$ cat src/rtl/alu_seq.sv
// alu_seq: command FIFO and sequencer feeding a combinational ALU; results returned under valid/ready.
// Optional ALU_SEQ_CARRY_EN: a local WIDTH+1 adder drives out_carry for add commands.
module alu_seq #(
    parameter int WIDTH = 8,
    parameter int FIFO_DEPTH = 4
) (
    input  logic                          clk,
    input  logic                          rst,
    input  logic                          in_valid,
    output logic                          in_ready,
    input  logic [WIDTH-1:0]              in_a,
    input  logic [WIDTH-1:0]              in_b,
    input  logic [7:0]                    in_op,
    output logic [WIDTH-1:0]              alu_a,
    output logic [WIDTH-1:0]              alu_b,
    output logic [7:0]                    alu_op,
    input  logic [2*WIDTH-1:0]            alu_c,
    output logic                          out_valid,
    input  logic                          out_ready,
    output logic [2*WIDTH-1:0]            out_result,
    output logic [7:0]                    out_op,
    output logic                          out_carry,
    output logic [$clog2(FIFO_DEPTH):0]   fifo_count
);
    localparam int AW = $clog2(FIFO_DEPTH);
    typedef enum logic [1:0] {IDLE, EXEC, DONE} state_t;
    state_t state, state_nx;
    logic [WIDTH-1:0] mem_a [FIFO_DEPTH];
    logic [WIDTH-1:0] mem_b [FIFO_DEPTH];
    logic [7:0] mem_op [FIFO_DEPTH];
    logic [AW-1:0] wr_ptr, rd_ptr;
    logic push, pop;
    assign in_ready = fifo_count != (AW+1)'(FIFO_DEPTH);
    assign push = in_valid && in_ready;
    assign out_valid = state == DONE;
    // A pop is the only event that loads the operand registers and enters EXEC.
    always_comb begin
        pop = fifo_count != '0 && (state == IDLE || (state == DONE && out_ready));
        state_nx = pop ? EXEC : state == EXEC ? DONE : (state == DONE && out_ready) ? IDLE : state;
    end
    always_ff @(posedge clk or posedge rst)
        if (rst) state <= IDLE;
        else state <= state_nx;
    always_ff @(posedge clk)
        if (push) begin
            mem_a[wr_ptr] <= in_a;
            mem_b[wr_ptr] <= in_b;
            mem_op[wr_ptr] <= in_op;
        end
    always_ff @(posedge clk or posedge rst)
        if (rst) begin
            wr_ptr <= '0;
            rd_ptr <= '0;
            fifo_count <= '0;
        end else begin
            if (push) wr_ptr <= wr_ptr + 1'b1;
            if (pop) rd_ptr <= rd_ptr + 1'b1;
            fifo_count <= fifo_count + (AW+1)'(push) - (AW+1)'(pop);
        end
    always_ff @(posedge clk or posedge rst)
        if (rst) begin
            alu_a <= '0;
            alu_b <= '0;
            alu_op <= '0;
        end else if (pop) begin
            alu_a <= mem_a[rd_ptr];
            alu_b <= mem_b[rd_ptr];
            alu_op <= mem_op[rd_ptr];
        end
    always_ff @(posedge clk or posedge rst)
        if (rst) begin
            out_result <= '0;
            out_op <= '0;
        end else if (state == EXEC) begin
            out_result <= alu_c;
            out_op <= alu_op;
        end
`ifdef ALU_SEQ_CARRY_EN
    logic [WIDTH:0] sum;
    assign sum = {1'b0, alu_a} + {1'b0, alu_b};
    always_ff @(posedge clk or posedge rst)
        if (rst) out_carry <= 1'b0;
        else if (state == EXEC) out_carry <= alu_op == 8'd0 && sum[WIDTH];
`else
    assign out_carry = 1'b0;
`endif
endmodule

$ cat config.mk
export PLATFORM = asap7
export DESIGN_NAME = alu_seq
export DESIGN_NICKNAME = d
export VERILOG_FILES = /design/src/rtl/alu_seq.sv
export SDC_FILE = /design/constraint.sdc
export NUM_CORES = 1
export LEC_CHECK = 0
export ABC_AREA = 1
export BUFFER_PORTS_ARGS = -buffer_cell BUFx2_ASAP7_75t_R
export CAP_MARGIN = 20
export CORE_MARGIN = 1
export CORE_UTILIZATION = 55
export CORNER = BC
export DETAILED_ROUTE_END_ITERATION = 10
export PLACE_DENSITY = 0.78
export REMOVE_ABC_BUFFERS = 1
export SLEW_MARGIN = 30
export SYNTH_ARGS = -nofsm -noshare
export SYNTH_HDL_FRONTEND = slang
export SYNTH_SLANG_ARGS = --single-unit
$ cat constraint.sdc
# times in ps, capacitances in fF
create_clock -name clk -period 680 [get_ports clk]
set_input_delay 102 -clock clk [delete_from_list [all_inputs] [get_ports clk]]
set_output_delay 102 -clock clk [all_outputs]
set_load 2 [all_outputs]
==> impl_metrics.py, run 1 <==
metrics = {
    "cts": {
        "cts.clk_slew.worst_paths_ps": 12,
        "cts_made_buffers": 17,
        "clk_latency_ps": 61,
        "clock-sinks": 153,
        "cts_tree": "done",
        "post_cts_resize_count": 0,
        "h-tree-depth": 4,
        "clock_path_buffers": 2,
        "cts_setup_buffers": 0,
        "root_buffer": "BUFx4",
        "ctsHoldBuffers": 0,
    },
    "layout": {
        "finish.utilization": 0.646,
        "fillers": 912,
        "drive_above_1_share": 0.223,
        "syn_to_final_growth_pct": 14.3,
        "stdcell_count": 972,
        "diodes": 0,
        "layout_common_cells": "204 x NOR2x1, 121 x AO21x1, 99 x BUFx2",
        "nets": 906,
        "layout_commonest_cell": "NOR2x1",
    },
    "setup_path": {
        "end_kind": "register",
        "crit_buf_inv": 1,
        "critical_path.cell_chain": "OAI21x1 -> AOI21x1 -> BUFx3 -> NOR2x1 -> OA21x2 -> FAx1 -> XOR2x2 -> XOR2x2",
        "crit_family": "flip-flops",
        "worstPathArrival_ps": 381,
        "start_kind": "register",
        "worst-setup-path-type": "register to register",
        "cp_common_cell": "XOR2x2",
        "worstPathMaxFanout": 49,
        "slowest_stage": "DFFASRHQNx1",
        "slowest_delay_ps": 87,
        "worstPathRequired_ps": 729,
    },
    "worst_hold_path": {
        "hp-class": "register to register",
    },
    "drt": {
        "m4_length_um": 141,
        "route.vias.total": 6329,
        "drt_pass1_iterations": 4,
        "drtIter0Drc": 178,
        "detail-route-antenna-nets": 0,
        "route.detailed.drc": 0,
        "avgViaCountPerCell": 6.51,
        "wl_per_cell_um": 1.76,
        "wl_m2_um": 677,
        "wl_m3_um": 831,
        "drt_wl_total_mm": 1.71,
    },
    "sta": {
        "fmax_mhz": 3020,
        "fin_hold_ws_ps": 38.1,
        "setup_violations": 0,
        "finalCritPeriodShare": 0.487,
        "slew_headroom": 0.428,
        "tightest_slew_ps": 183,
        "hold_violations": 0,
        "rsz0062_at_grt": "false",
        "post-route-min-period_ps": 331,
        "setup_tns_ps": 0,
        "slew_viol_final": 0,
        "finalClockSkew_ps": 3.70,
    },
    "grt": {
        "grt_max_degree": 58,
        "grt_pass1_vias": 5964,
        "overflow": 0,
        "grt_pass1_wl_mm": 2.79,
        "grt_usage": 0.0875,
    },
    "die": {
        "die-area_sq_um": 242,
        "fp.dieH_um": 15.6,
        "fp.dieW_um": 15.6,
        "boundaryPins": 98,
        "initial_core_util": 0.566,
        "core-area_sq_um": 179,
        "rows": 49,
    },
    "power": {
        "p_per_area_nw_per_um2": 11700,
        "p_leak_nw": 67.4,
        "p_total_mw": 1.35,
        "vdd_drop_max_uv": 3140,
    },
    "yosys": {
        "synth_seq_cells": 153,
        "synth_seq_area_share": 0.491,
        "synth_area_per_cell_sq_um": 0.138,
        "ys_types": 21,
        "yosysWarnings": 1,
        "synthCells": 732,
        "syn_area_sq_um": 101,
    },
    "place": {
        "dp.cells": 936,
        "dp_hpwl_mm": 1.07,
        "portBuffers": 96,
        "gp_congestion": 0.529,
    },
    "outcome": {
        "outcome": "completed",
    },
    "job": {
        "drv_cap": 0,
    },
}
[report_power, final]
group          total (mW)  switching (mW)  internal (mW)
logic               0.402           0.180          0.222
registers           0.628           0.106          0.522
clock network       0.324           0.129          0.195
[through the flow]
step | cell area, sq um | worst slack (ps)
floorplan | 99.0 | 193
global placement | 109 | 330
detailed placement | 109 | 328
CTS | 114 | 347
global route | 115 | 334
finish | 115 | 349
[final cells by class]
cell class,instances,area (sq um),area share
Inverter,60,2.65,0.0230
Tie cell,58,2.54,0.0220
Sequential cell,153,49.6,0.430
Clock buffer,26,4.75,0.0412
Multi-Input combinational cell,469,44.2,0.383
Clock inverter,6,0.437,0.00379
Timing Repair Buffer,102,8.40,0.0727
Tap cell,98,2.86,0.0248
[final timing paths]
| kind | startpoint | end | slack, ps | cells past startpoint |
|---|---|---|---|---|
| worst min-delay path | alu_b[0] | alu_b[0] | 38 | 1 |
| worst max-delay path | state[1] | fifo_count[2] | 349 | 8 |
| max in group asynchronous | rst | fifo_count[0] | 561 | 4 |
| worst min register to register | alu_b[0] | alu_b[0] | 38 | 1 |
| min in group asynchronous | rst | out_result[14] | 40 | 2 |
| worst max register to register | state[1] | fifo_count[2] | 349 | 8 |
[cells in the mapped netlist]
cell type	n	area share
AND2x2	1	0.00087
AND3x1	16	0.014
AO21x1	121	0.10
AOI21x1	2	0.0023
BUFx2	29	0.021
BUFx3	6	0.0052
BUFx4f	1	0.0012
BUFx6f	12	0.017
DFFASRHQNx1	57	0.21
DFFHQNx1	96	0.28
FAx1	1	0.0020
INVx1	60	0.026
NAND2x1	11	0.0095
NAND3x1	2	0.0032
NOR2x1	204	0.18
NOR2x2	4	0.0058
OA21x2	49	0.050
OAI21x1	53	0.061
TIEHIx1	1	0.00043
TIELOx1	1	0.00043
XOR2x2	5	0.0079
[state kept, by name, indices dropped and copies added (netlist names)]
register,cells
rd_ptr,2
wr_ptr,2
alu_op,8
fifo_count,3
mem_a,32
out_result,16
mem_op,32
out_op,8
alu_b,8
alu_a,8
state,2
mem_b,32
[per-layer routing]
layer	share of wire	global-route usage
M5	0.033	0.0287
M3	0.49	0.175
M7	0	0
M4	0.083	0.0270
M6	0	0
M2	0.40	0.198
[worst register-to-register path: stages (launching register included)]
cell	delay, ps
DFFASRHQNx1	87
OAI21x1	21
AOI21x1	17
BUFx3	67
NOR2x1	32
OA21x2	23
FAx1	17
XOR2x2	31
XOR2x2	23
[logic make-up after synthesis]
kind of cell             after synthesis  synth area share
flip-flops                           153             0.491
adder cells (fa/ha/maj)                1           0.00202
AO/OA/AOI/OAI                        225             0.218
AND/OR/NAND/NOR                      238             0.210
other                                  2          0.000866
buffers and inverters                108            0.0706
XOR/XNOR                               5           0.00794
Note: power is estimated with default switching activity, not from simulation.
==> run 2: changes to the inputs <==
- CORE_UTILIZATION: 55 -> 53
- clock period: 680 -> 290 ps (I/O delays scaled with it)
==> impl_metrics.py, run 2 (synthesized netlist as in run 1, its figures left out) <==
metrics = {
    "place": {
        "portBuffers": 96,
        "gp_congestion": 0.525,
        "dp_hpwl_mm": 1.12,
        "dp.cells": 952,
        "post_dp_cell_area_sq_um": 111,
    },
    "drt": {
        "wl_per_cell_um": 1.69,
        "drt_pass1_iterations": 4,
        "detail-route-antenna-nets": 0,
        "avgViaCountPerCell": 6.35,
        "route.vias.total": 6417,
        "route.detailed.drc": 0,
        "drtIter0Drc": 113,
        "drt_wl_total_mm": 1.70,
    },
    "die": {
        "boundaryPins": 98,
        "core-area_sq_um": 186,
        "initial_core_util": 0.543,
        "rows": 50,
        "fp.dieH_um": 15.8,
        "die-area_sq_um": 250,
        "fp.dieW_um": 15.8,
    },
    "sta": {
        "rsz0062_at_grt": "false",
        "setup_violations": 0,
        "tightest_slew_ps": 202,
        "fmax_mhz": 4000,
        "slew_headroom": 0.370,
        "setup_tns_ps": 0,
        "hold_violations": 0,
        "finalClockSkew_ps": 3.78,
        "slew_viol_final": 0,
        "post-route-min-period_ps": 250,
        "finalCritPeriodShare": 0.863,
    },
    "layout": {
        "nets": 942,
        "diodes": 0,
        "fillers": 995,
        "syn_to_final_growth_pct": 16.6,
        "fin_area_sq_um": 118,
        "reg_top3": "mem_a x32, mem_b x32, mem_op x32",
        "drive_above_1_share": 0.254,
        "multi_input_comb_area_sq_um": 44.2,
        "layout_common_cells": "204 x NOR2x1, 123 x BUFx2, 121 x AO21x1",
        "layout_commonest_cell": "NOR2x1",
        "regArea_sq_um": 49.6,
        "stdcell_count": 1010,
    },
    "setup_path": {
        "critical_path.cell_chain": "NAND2x1 -> OAI21x1 -> NOR2x1 -> OA21x2 -> FAx1 -> XOR2x2 -> XOR2x2",
        "cp_common_cell": "XOR2x2",
        "crit_buf_inv": 0,
        "worst-setup-path-type": "register to register",
        "crit_family": "compound AO/OA/AOI/OAI gates",
        "r2r_slack_ps": 40,
        "worstPathRequired_ps": 336,
        "end_kind": "register",
        "start_kind": "register",
        "worstPathMaxFanout": 8,
        "worstPathArrival_ps": 297,
        "slowest_stage": "DFFASRHQNx1",
        "r2r_start": "fifo_count[1]",
        "crit_path_start": "fifo_count[1]",
        "rr_endpoint": "fifo_count[2]",
        "rr_worst_depth": 7,
        "slowest_delay_ps": 62,
    },
    "cts": {
        "h-tree-depth": 4,
        "clock_path_buffers": 2,
        "clk_latency_ps": 62,
        "clock-sinks": 153,
        "cts_made_buffers": 17,
        "cts.clk_slew.worst_paths_ps": 13,
        "cts_setup_buffers": 0,
        "root_buffer": "BUFx4",
        "cts_tree": "done",
    },
    "grt": {
        "grt_pass1_wl_mm": 2.85,
        "m4_usage": 0.0299,
        "grt_usage": 0.0877,
        "grtUsagem3": 0.166,
        "grt_max_degree": 58,
        "overflow": 0,
        "grt_pass1_vias": 6041,
        "grt.busiest_layer": "M2",
        "use_m2": 0.211,
    },
    "power": {
        "pwr-share-clk": 0.242,
        "seqPwrFrac": 0.462,
        "switching_share": 0.309,
        "vdd_drop_max_uv": 7040,
        "internal_power_mw": 2.20,
        "p_leak_nw": 68.9,
        "p_total_mw": 3.19,
        "comb_power_share": 0.297,
        "power.switching_uw": 987,
        "p_per_area_nw_per_um2": 27100,
    },
    "worst_hold_path": {
        "hold-path-endpoint": "out_result[0]",
        "worstHoldPathCells": 3,
        "hp-class": "primary input to register",
        "min_from": "alu_c[0]",
    },
    "outcome": {
        "outcome": "completed",
    },
    "job": {
        "drv_cap": 0,
    },
}
## run 2: cell types whose count changed in the layout (fill, tap and decap cells not counted), sizes merged
cell	before	now
BUF	128	161
INV	66	69
## run 2: how the worst max path moves through the flow
| stage | to | slack, ps | cells past startpoint |
|---|---|---|---|
| 6_report | fifo_count[2] | 40 | 7 |
| 5_1_grt | fifo_count[2] | 32 | 7 |
| 4_1_cts | fifo_count[2] | 41 | 7 |
| 3_5_place_dp | fifo_count[2] | 43 | 7 |
| 3_3_place_gp | fifo_count[2] | 46 | 7 |
| 2_1_floorplan | alu_a[0] | -197 | 5 |
## run 2: worst min-delay path, cell delays in order
cell,delay (ps)
BUFx2,10
AND3x1,10
AO21x1,13
## run 2: metrics by stage
stage | hold slack, ps | worst slack (ps) | util
2_1_floorplan | 37.0 | -197 | -
3_3_place_gp | 38.2 | 46.2 | 0.595
3_5_place_dp | 38.4 | 43.2 | 0.595
4_1_cts | 1.50 | 41.3 | 0.633
5_1_grt | 1.11 | 31.7 | 0.634
6_report | 4.47 | 39.8 | 0.634
## run 2: final cells by class
class,instances,share of cell area
inverters,60,0.0225
multi-input cells,469,0.375
flip-flops and latches,153,0.421
clock buffers,23,0.0389
well taps,100,0.0248
repair buffers,138,0.0899
clock inverters,9,0.00607
tie cells,58,0.0215
## run 2: what timing repair did
item                                    CTS  global route
endpoints found under the setup margin    0             0
gates resized for setup                   0             0
endpoints found under the hold margin    96             1
hold buffers                             25             1
## run 2: power groups by stage
stage | sequential, mW | clock (mW) | combinational (mW)
2_1_floorplan | 1.48 | 0 | 0.841
3_3_place_gp | 1.49 | 0 | 0.925
3_5_place_dp | 1.49 | 0 | 0.936
4_1_cts | 1.47 | 0.778 | 0.948
5_1_grt | 1.49 | 0.802 | 0.998
6_report | 1.47 | 0.771 | 0.947
## run 2: per-layer routing
metal	vias up	routed length (um)
M1	2610	-
M2	3443	699
M3	317	777
M4	47	184
M5	0	41
M6	0	0
M7	-	0
==> run 3: changes to the inputs <==
- ABC_AREA: 1 -> not set
==> impl_metrics.py, run 3 <==
metrics = {
    "die": {
        "rows": 50,
        "core-area_sq_um": 184,
        "boundaryPins": 98,
        "die-area_sq_um": 248,
        "initial_core_util": 0.542,
        "fp.dieH_um": 15.7,
        "fp.dieW_um": 15.7,
    },
    "grt": {
        "overflow": 0,
        "grt_pass1_vias": 6357,
        "grt_usage": 0.0952,
        "grt_max_degree": 78,
        "grt_pass1_wl_mm": 3.06,
    },
    "drt": {
        "wl_per_cell_um": 1.81,
        "route.vias.total": 6860,
        "drtIter0Drc": 181,
        "drt_pass1_iterations": 4,
        "avgViaCountPerCell": 6.55,
        "m4_length_um": 203,
        "wl_m2_um": 735,
        "route.detailed.drc": 0,
        "wl_m3_um": 915,
        "drt_wl_total_mm": 1.90,
        "detail-route-antenna-nets": 0,
    },
    "cts": {
        "post_cts_resize_count": 0,
        "h-tree-depth": 4,
        "clock-sinks": 153,
        "root_buffer": "BUFx4",
        "cts_tree": "done",
        "clock_path_buffers": 2,
        "clk_latency_ps": 62,
        "cts_made_buffers": 17,
        "cts.clk_slew.worst_paths_ps": 12,
    },
    "layout": {
        "diodes": 0,
        "fillers": 960,
        "reg_top3": "mem_a x32, mem_b x32, mem_op x32",
        "nets": 979,
        "fin_area_sq_um": 118,
        "syn_to_final_growth_pct": 18.5,
        "regArea_sq_um": 49.6,
        "multi_input_comb_area_sq_um": 39.9,
        "drive_above_1_share": 0.313,
        "layout_common_cells": "139 x BUFx2, 130 x INVx1, 123 x AO21x1",
        "layout_commonest_cell": "BUFx2",
    },
    "sta": {
        "setup_tns_ps": 0,
        "setup_violations": 0,
        "finalCritPeriodShare": 0.811,
        "post-route-min-period_ps": 235,
        "slew_viol_final": 0,
        "rsz0062_at_grt": "false",
        "slew_headroom": 0.392,
        "hold_violations": 0,
        "finalClockSkew_ps": 3.93,
        "fin_hold_ws_ps": 7.93,
        "fmax_mhz": 4250,
        "tightest_slew_ps": 194,
    },
    "power": {
        "p_per_area_nw_per_um2": 26700,
        "vdd_drop_max_uv": 8950,
        "p_leak_nw": 70.2,
    },
    "place": {
        "dp_hpwl_mm": 1.15,
        "gp_congestion": 0.530,
        "portBuffers": 96,
        "post_dp_cell_area_sq_um": 109,
    },
    "outcome": {
        "outcome": "completed",
    },
    "yosys": {
        "yosysMostFrequentCell": "INVx1",
        "ys_top_cells_by_count": "131 x INVx1, 123 x AO21x1, 96 x DFFHQNx1",
        "yosysWarnings": 1,
        "synth_seq_cells": 153,
        "synthTopCellsByArea": "DFFHQNx1 28%, DFFASRHQNx1 22%, AO21x1 11%",
        "syn_area_sq_um": 100,
        "async_reset_ff_frac": 0.373,
        "synthCells": 763,
        "synth_top_area_frac": 0.280,
        "ys_types": 23,
        "synth_seq_area_share": 0.496,
        "synth_area_per_cell_sq_um": 0.131,
        "synthFlopType": "DFFHQNx1",
        "synth_top_area_cell": "DFFHQNx1",
    },
    "setup_path": {
        "end_kind": "primary output",
        "worstPathRequired_ps": 247,
        "start_kind": "register",
        "worstPathMaxFanout": 25,
        "worstPathArrival_ps": 192,
        "worst-setup-path-type": "register to primary output",
    },
    "job": {
        "drv_cap": 0,
    },
    "worst_hold_path": {
        "hp-class": "primary input to register",
    },
}
## run 3: power by group
| group | switching [mW] | total [mW] | internal [mW] |
|---|---|---|---|
| combinational | 0.442 | 0.906 | 0.464 |
| clock | 0.319 | 0.910 | 0.592 |
| sequential | 0.186 | 1.35 | 1.17 |
## run 3: worst paths after layout
kind / startpoint / to / slack [ps] / cells past startpoint
min: alu_c[5] / out_result[5] / 8 / 3
max reg2reg: fifo_count[2] / fifo_count[2] / 69 / 7
min reg2reg: state[0] / state[0] / 43 / 1
max: state[0] / out_valid / 55 / 4
min in group asynchronous: rst / out_result[15] / 24 / 2
max in group asynchronous: rst / alu_b[1] / 224 / 2
## run 3: through the flow
step                      worst slack [ps]  power, mW   util  cells
after floorplan                      -59.7       2.12      -    764
after global placement                73.3       2.24  0.592    974
after detailed placement              70.9       2.26  0.592    974
after CTS                             52.4       3.17  0.642   1046
after global routing                  45.7       3.26  0.642   1047
final                                 54.8       3.17  0.642   1047
## run 3: area by class of cell
type / count / area share
multi-input combinational: 422 / 0.337
timing repair buffer: 151 / 0.0961
clock inverter: 5 / 0.00357
tap: 100 / 0.0246
sequential: 153 / 0.419
tie: 58 / 0.0214
clock buffer: 27 / 0.0503
inverter: 131 / 0.0485
## run 3: logic make-up (layout without fill, tap and decap cells)
logic type / count (synthesis) / in the layout / synth area share
AO/OA/AOI/OAI: 232 / 232 / 0.227
XOR/XNOR: 6 / 6 / 0.00977
adder cells (fa/ha/maj): 1 / 1 / 0.00204
buffers and inverters: 186 / 314 / 0.104
flip-flops: 153 / 153 / 0.496
other: 2 / 58 / 0.000875
AND/OR/NAND/NOR: 183 / 183 / 0.160
## run 3: routing by layer
metal / part of all wire / vias up / track usage
M1: - / 2750 / -
M2: 0.39 / 3717 / 0.222
M3: 0.48 / 346 / 0.191
M4: 0.11 / 47 / 0.0276
M5: 0.024 / 0 / 0.0242
M6: 0 / 0 / 0
M7: 0 / - / 0
## run 3: what timing repair did
action                                 4_1_cts  5_1_grt
setup buffers                                0        0
endpoints found under the hold margin       63        2
hold buffers                                40        1
## run 3: worst max-delay path, cell delays in order (launching register included)
cell	delay, ps
DFFASRHQNx1	51
INVx1	15
BUFx3	30
NOR2x1	15
BUFx2	18
